### src/rtl/up_sampler.sv
// ---------------------------------------------------------------------------
// up_sampler : 2x nearest-neighbour upsampler (pixel doubled, row replayed)
// Rev 1.0
// ---------------------------------------------------------------------------
`default_nettype none

module up_sampler #(
  parameter int IN_WIDTH  = 400,
  parameter int IN_HEIGHT = 300,
  parameter int DATA_W    = 8
) (
  input  logic              clk,
  input  logic              rst,
  input  logic [DATA_W-1:0] fifo_dout,
  input  logic              fifo_valid,
  input  logic              fifo_empty,
  output logic              fifo_rd_en,
  output logic [DATA_W-1:0] out_pixel,
  output logic              out_valid,
  input  logic              out_ready,
  output logic              out_sof,
  output logic              out_sol,
  output logic              out_eol,
  output logic              frame_done
);

  localparam int AW = (IN_WIDTH > 1) ? $clog2(IN_WIDTH) : 1;
  localparam int CW = $clog2(IN_WIDTH + 1);
  localparam int RW = (IN_HEIGHT > 1) ? $clog2(IN_HEIGHT) : 1;
  localparam logic [CW-1:0] C_FETCH_END = CW'(IN_WIDTH);
  localparam logic [AW-1:0] C_COL_LAST  = AW'(IN_WIDTH - 1);
  localparam logic [RW-1:0] C_ROW_LAST  = RW'(IN_HEIGHT - 1);

  typedef enum logic [0:0] {
    LIVE   = 1'b0,
    REPLAY = 1'b1
  } state_t;

  state_t            state_q;
  logic [RW-1:0]     row_q;
  logic [CW-1:0]     col_fetch_q;
  logic [AW-1:0]     col_out_q;
  logic              phase_q;
  logic [DATA_W-1:0] pix_q;
  logic              pix_full_q;
  logic              rd_pending_q;
  logic              frame_done_q;
  logic [DATA_W-1:0] lb_rdata_q;
  logic [DATA_W-1:0] line_buf [IN_WIDTH];

  logic          fetch_ok;
  logic          lb_rd_en;
  logic          beat_acc;
  logic          load;
  logic [AW-1:0] fetch_idx;

  assign fetch_ok   = !rst && !pix_full_q && !rd_pending_q && (col_fetch_q < C_FETCH_END);
  assign fifo_rd_en = fetch_ok && (state_q == LIVE) && !fifo_empty;
  assign lb_rd_en   = fetch_ok && (state_q == REPLAY);
  assign fetch_idx  = col_fetch_q[AW-1:0];
  // Line-buffer data is always ready the cycle after its read; FIFO data only when qualified.
  assign load       = rd_pending_q && ((state_q == REPLAY) || fifo_valid);
  assign beat_acc   = pix_full_q && out_ready;

  assign out_valid  = pix_full_q;
  assign out_pixel  = pix_q;
  assign out_sol    = pix_full_q && (col_out_q == '0) && !phase_q;
  assign out_eol    = pix_full_q && (col_out_q == C_COL_LAST) && phase_q;
  assign out_sof    = out_sol && (row_q == '0) && (state_q == LIVE);
  assign frame_done = frame_done_q;

  always_ff @(posedge clk) begin
    if (!rst && (state_q == LIVE) && rd_pending_q && fifo_valid) begin
      line_buf[fetch_idx] <= fifo_dout;
    end
    if (lb_rd_en) begin
      lb_rdata_q <= line_buf[fetch_idx];
    end
  end

  always_ff @(posedge clk) begin
    if (rst) begin
      state_q      <= LIVE;
      row_q        <= '0;
      col_fetch_q  <= '0;
      col_out_q    <= '0;
      phase_q      <= 1'b0;
      pix_q        <= '0;
      pix_full_q   <= 1'b0;
      rd_pending_q <= 1'b0;
      frame_done_q <= 1'b0;
    end else begin
      frame_done_q <= 1'b0;
      if (fifo_rd_en || lb_rd_en) begin
        rd_pending_q <= 1'b1;
      end
      // A load only happens with pix_full clear, so it never collides with an accept.
      if (load) begin
        pix_q        <= (state_q == LIVE) ? fifo_dout : lb_rdata_q;
        pix_full_q   <= 1'b1;
        rd_pending_q <= 1'b0;
        col_fetch_q  <= col_fetch_q + CW'(1);
      end
      if (beat_acc) begin
        if (!phase_q) begin
          phase_q <= 1'b1;
        end else begin
          phase_q    <= 1'b0;
          pix_full_q <= 1'b0;
          col_out_q  <= col_out_q + AW'(1);
          if (col_out_q == C_COL_LAST) begin
            col_out_q   <= '0;
            col_fetch_q <= '0;
            if (state_q == LIVE) begin
              state_q <= REPLAY;
            end else begin
              state_q <= LIVE;
              if (row_q == C_ROW_LAST) begin
                row_q        <= '0;
                frame_done_q <= 1'b1;
              end else begin
                row_q <= row_q + RW'(1);
              end
            end
          end
        end
      end
    end
  end

endmodule

`default_nettype wire

### config.mk
export PLATFORM = ihp-sg13g2
export DESIGN_NAME = up_sampler
export DESIGN_NICKNAME = d
export VERILOG_FILES = /design/src/rtl/up_sampler.sv
export SDC_FILE = /design/constraint.sdc
export NUM_CORES = 2
export LEC_CHECK = 0
export BUFFER_PORTS_ARGS = -buffer_cell sg13g2_buf_2
export CORE_MARGIN = 20
export CORE_UTILIZATION = 50
export CTS_BUF_LIST = sg13g2_buf_8
export CTS_CLUSTER_SIZE = 4
export DETAILED_ROUTE_END_ITERATION = 12
export PLACE_DENSITY_LB_ADDON = 0.05
export REMOVE_ABC_BUFFERS = 1
export SYNTH_ARGS = -nofsm -noshare
export SYNTH_HDL_FRONTEND = slang
export SYNTH_SLANG_ARGS = --single-unit
### constraint.sdc
create_clock -name clk -period 2.3 [get_ports clk]
set_clock_uncertainty 0.05 [all_clocks]
set_input_delay 0.115 -clock clk [delete_from_list [all_inputs] [get_ports clk]]
set_output_delay 0.115 -clock clk [all_outputs]
set_load 0.02 [all_outputs]
==> impl_metrics.xml <==
<?xml version="1.0" encoding="UTF-8"?>
<metrics>
  <group name="cells_and_area">
    <metric name="filler_cell_count" unit="">25080</metric>
    <metric name="final_core_util" unit="">0.6274</metric>
    <metric name="fin_nets" unit="">15520</metric>
    <metric name="stdcell_area" unit="um^2">343600</metric>
    <metric name="area_growth_syn_to_layout" unit="%">24.39</metric>
    <metric name="layout-drive-gt1-share" unit="">0.1601</metric>
    <metric name="final_cells" unit="">15560</metric>
  </group>
  <group name="detailed_routing">
    <metric name="drt-pass1-iter-count" unit="">5</metric>
    <metric name="num_vias" unit="">97170</metric>
    <metric name="first_iter_violations" unit="">5774</metric>
    <metric name="routed-wl-metal4" unit="um">25980</metric>
    <metric name="wl_per_cell" unit="um">44.54</metric>
    <metric name="routed_via_density" unit="">6.246</metric>
    <metric name="wl_metal3" unit="um">314300</metric>
    <metric name="final_antenna_net_count" unit="">0</metric>
    <metric name="routed_wirelength" unit="um">692900</metric>
    <metric name="wirelength_metal2" unit="um">349200</metric>
    <metric name="drc" unit="">0</metric>
  </group>
  <group name="place">
    <metric name="dp.cells" unit="">14440</metric>
    <metric name="gp_congestion" unit="">0.5320</metric>
    <metric name="io_buffer_count" unit="">26</metric>
    <metric name="place_ws" unit="ns">-0.5401</metric>
    <metric name="dp_hpwl" unit="um">526700</metric>
    <metric name="placement.cell_area" unit="um^2">316300</metric>
  </group>
  <group name="power_and_ir_drop">
    <metric name="total_leakage_power" unit="nW">15360</metric>
    <metric name="ir_worst_vdd" unit="mV">24.08</metric>
    <metric name="power.density_cell_area" unit="nW/um^2">383.3</metric>
    <metric name="overall_power_consumption" unit="mW">131.7</metric>
  </group>
  <group name="global_route">
    <metric name="global_route.overflow_total" unit="">0</metric>
    <metric name="initial_antenna_violation_count" unit="">27</metric>
    <metric name="grt_max_degree" unit="">17</metric>
    <metric name="global_route_wire_length_before_repair" unit="um">959700</metric>
    <metric name="first_global_vias" unit="">104200</metric>
    <metric name="grtUsageTotal" unit="">0.1420</metric>
  </group>
  <group name="timing">
    <metric name="slew_viol_final" unit="">0</metric>
    <metric name="fin_crit" unit="ns">2.427</metric>
    <metric name="fmax" unit="MHz">412.0</metric>
    <metric name="setup_slack" unit="ns">-0.1270</metric>
    <metric name="slew-limit-headroom" unit="">0.7381</metric>
    <metric name="setup_tns" unit="ns">-0.3374</metric>
    <metric name="fin_worst_hold_slack" unit="ns">0.1965</metric>
    <metric name="tightestPinTransition" unit="ns">0.6568</metric>
    <metric name="period_share" unit="">1.055</metric>
    <metric name="timing.final.setup_violations" unit="">4</metric>
    <metric name="pins_over_their_fanout_limit" unit="">6</metric>
    <metric name="rsz_0062_raised_after_global_routing" unit="">true</metric>
    <metric name="finalHoldViolations" unit="">0</metric>
  </group>
  <group name="setup_path">
    <metric name="arrival" unit="ns">2.90</metric>
    <metric name="critPathMaxFanout" unit="">8</metric>
    <metric name="worst_r2r_path_depth" unit="">12</metric>
    <metric name="critPathKind" unit="">flop to flop</metric>
    <metric name="cp.required" unit="ns">2.78</metric>
    <metric name="critPathLaunchType" unit="">flop</metric>
    <metric name="critPathCaptureType" unit="">flop</metric>
  </group>
  <group name="floorplanning">
    <metric name="num_io_pins" unit="">27</metric>
    <metric name="core-area" unit="um^2">547700</metric>
    <metric name="tapcell.inserted" unit="">0</metric>
    <metric name="start_util" unit="">0.5044</metric>
    <metric name="row_count" unit="">195</metric>
    <metric name="die_x" unit="um">783.3</metric>
    <metric name="die_area" unit="um^2">613500</metric>
    <metric name="floorplan.die.height" unit="um">783.3</metric>
  </group>
  <group name="clock_tree">
    <metric name="ctsHtreeMaxLevel" unit="">7</metric>
    <metric name="cts-root-to-sink-buffers" unit="">5</metric>
    <metric name="clock_sink_count" unit="">3248</metric>
    <metric name="clkTransAtPathRegs" unit="ns">0.03</metric>
    <metric name="clock_tree_from_tritoncts" unit="">built</metric>
    <metric name="cts-buffers-inserted" unit="">1009</metric>
    <metric name="worst_skew_pair.late_latency" unit="ns">0.65</metric>
    <metric name="cts_root_buf" unit="">sg13g2_buf_8</metric>
  </group>
  <group name="hold_path">
    <metric name="worst_hold_path.num_cells" unit="">3</metric>
    <metric name="holdCritPathClass" unit="">primary input to flop</metric>
  </group>
  <group name="run_status">
    <metric name="outcome" unit="">finished, violations left</metric>
    <metric name="violations" unit="">fanout limit, setup timing</metric>
  </group>
  <group name="logic_synthesis">
    <metric name="yosys.area.top_type_share" unit="">0.5760</metric>
    <metric name="synth_sequential_area_ratio" unit="">0.5760</metric>
    <metric name="synth_top_cells_by_count" unit="">sg13g2_mux2_1, sg13g2_dfrbpq_1, sg13g2_mux4_1, sg13g2_buf_2, sg13g2_buf_1</metric>
    <metric name="post_synth_instance_area" unit="um^2">276200</metric>
    <metric name="synth.avg_cell_area" unit="um^2">27.14</metric>
    <metric name="synth.distinct_cells" unit="">39</metric>
    <metric name="cell_type_with_the_highest_aggregate_area_in_the_netlist" unit="">sg13g2_dfrbpq_1</metric>
    <metric name="netlist_top_cells_area" unit="">sg13g2_dfrbpq_1, sg13g2_mux2_1, sg13g2_mux4_1</metric>
    <metric name="synth_instances" unit="">10180</metric>
    <metric name="synth_most_common_cell" unit="">sg13g2_mux2_1</metric>
    <metric name="ys_ff_latch" unit="">3248</metric>
    <metric name="yosysWarnings" unit="">1</metric>
    <metric name="synth_flop_type" unit="">sg13g2_dfrbpq_1</metric>
  </group>
  <group name="job">
    <metric name="timing.max_cap.violations" unit="">0</metric>
  </group>
</metrics>
==> critical path, stage by stage (launching register included) <==
cell             delay [ns]
sg13g2_dfrbpq_2        0.24
sg13g2_buf_16          0.12
sg13g2_buf_8           0.11
sg13g2_buf_4           0.16
sg13g2_buf_2           0.13
sg13g2_mux4_1          0.23
sg13g2_mux2_1          0.20
sg13g2_nand2_1         0.07
sg13g2_nand4_1         0.48
sg13g2_buf_4           0.20
sg13g2_or4_1           0.17
sg13g2_nor3_2          0.08
sg13g2_a21oi_1         0.04
==> registers in the layout, summed over array words and instances, names as in the netlist <==
register,cells
out_valid,1
out_pixel,8
rd_pending_q,1
line_buf,3200
state_q,1
frame_done,1
row_q,9
col_fetch_q,9
col_out_q,9
lb_rdata_q,8
phase_q,1
==> where the power goes <==
| group | switching [mW] | internal (mW) | total [mW] |
|---|---|---|---|
| registers | 0.0266 | 76.6 | 76.6 |
| logic | 1.99 | 1.27 | 3.26 |
| clock network | 18.4 | 33.4 | 51.8 |
==> cell type report <==
cell class	instances	area, um^2	share of cell area
Antenna cell	8	43.55	0.0001267
Multi-Input combinational cell	5659	104800	0.3050
Clock buffer	1053	24840	0.07228
Inverter	24	132.5	0.0003855
Timing Repair Buffer	2318	31100	0.09052
Tie cell	3248	23570	0.06860
Sequential cell	3248	159100	0.4631
==> placed cells by master (no fill, tap or decap), types with 23 or more instances in the layout <==
cell / count
sg13g2_nor3_1: 29
sg13g2_tiehi: 3248
sg13g2_a22oi_1: 197
sg13g2_buf_1: 950
sg13g2_nand2b_1: 143
sg13g2_a221oi_1: 38
sg13g2_mux2_1: 3312
sg13g2_and2_1: 53
sg13g2_nand4_1: 30
sg13g2_buf_2: 394
sg13g2_a21oi_1: 73
sg13g2_nand2_1: 415
sg13g2_nor2_1: 165
sg13g2_inv_1: 23
sg13g2_nand3_1: 105
sg13g2_buf_16: 57
sg13g2_buf_8: 1572
sg13g2_mux4_1: 797
sg13g2_dfrbpq_1: 3240
sg13g2_buf_4: 381
sg13g2_o21ai_1: 155
==> cells by family after synthesis <==
| family | Yosys count | share of synthesized area |
|---|---|---|
| xor+xnor | 29 | 0.001524 |
| buf+inv | 1272 | 0.04570 |
| flops | 3248 | 0.5760 |
| compound gates | 478 | 0.01778 |
| simple gates | 1031 | 0.03067 |
| mux | 4121 | 0.3283 |
| other cells | 1 | 0.00002627 |
==> routing by layer <==
metal | part of all wire | vias to the layer above | GRT usage
Metal2 | 0.50 | 46640 | 0.3295
Metal3 | 0.45 | 2220 | 0.2373
Metal1 | - | 48180 | -
Metal5 | 0.0050 | - | 0.002189
Metal4 | 0.037 | 137 | 0.006907
==> repair_timing <==
action	4_1_cts	5_1_grt
endpoints found under the setup margin	809	277
hold buffers	17	0
gates resized for setup	133	143
setup buffers	25	21
pin swaps	36	68
hold endpoints to repair	268	0
==> path summary, 6_finish.rpt <==
path	slack [ns]	endpoint	startpoint
worst max-delay path	-0.13	lb_rdata_q[4]$_DFFE_PP_	col_fetch_q[1]$_SDFF_PP0_
worst min-delay path	0.20	line_buf[227][1]$_DFFE_PP_	fifo_dout[1]
worst min register to register	0.26	out_pixel[0]$_SDFFE_PP0P_	out_pixel[0]$_SDFFE_PP0P_
worst max register to register	-0.13	lb_rdata_q[4]$_DFFE_PP_	col_fetch_q[1]$_SDFF_PP0_
Note: power is estimated with default switching activity, not from simulation.
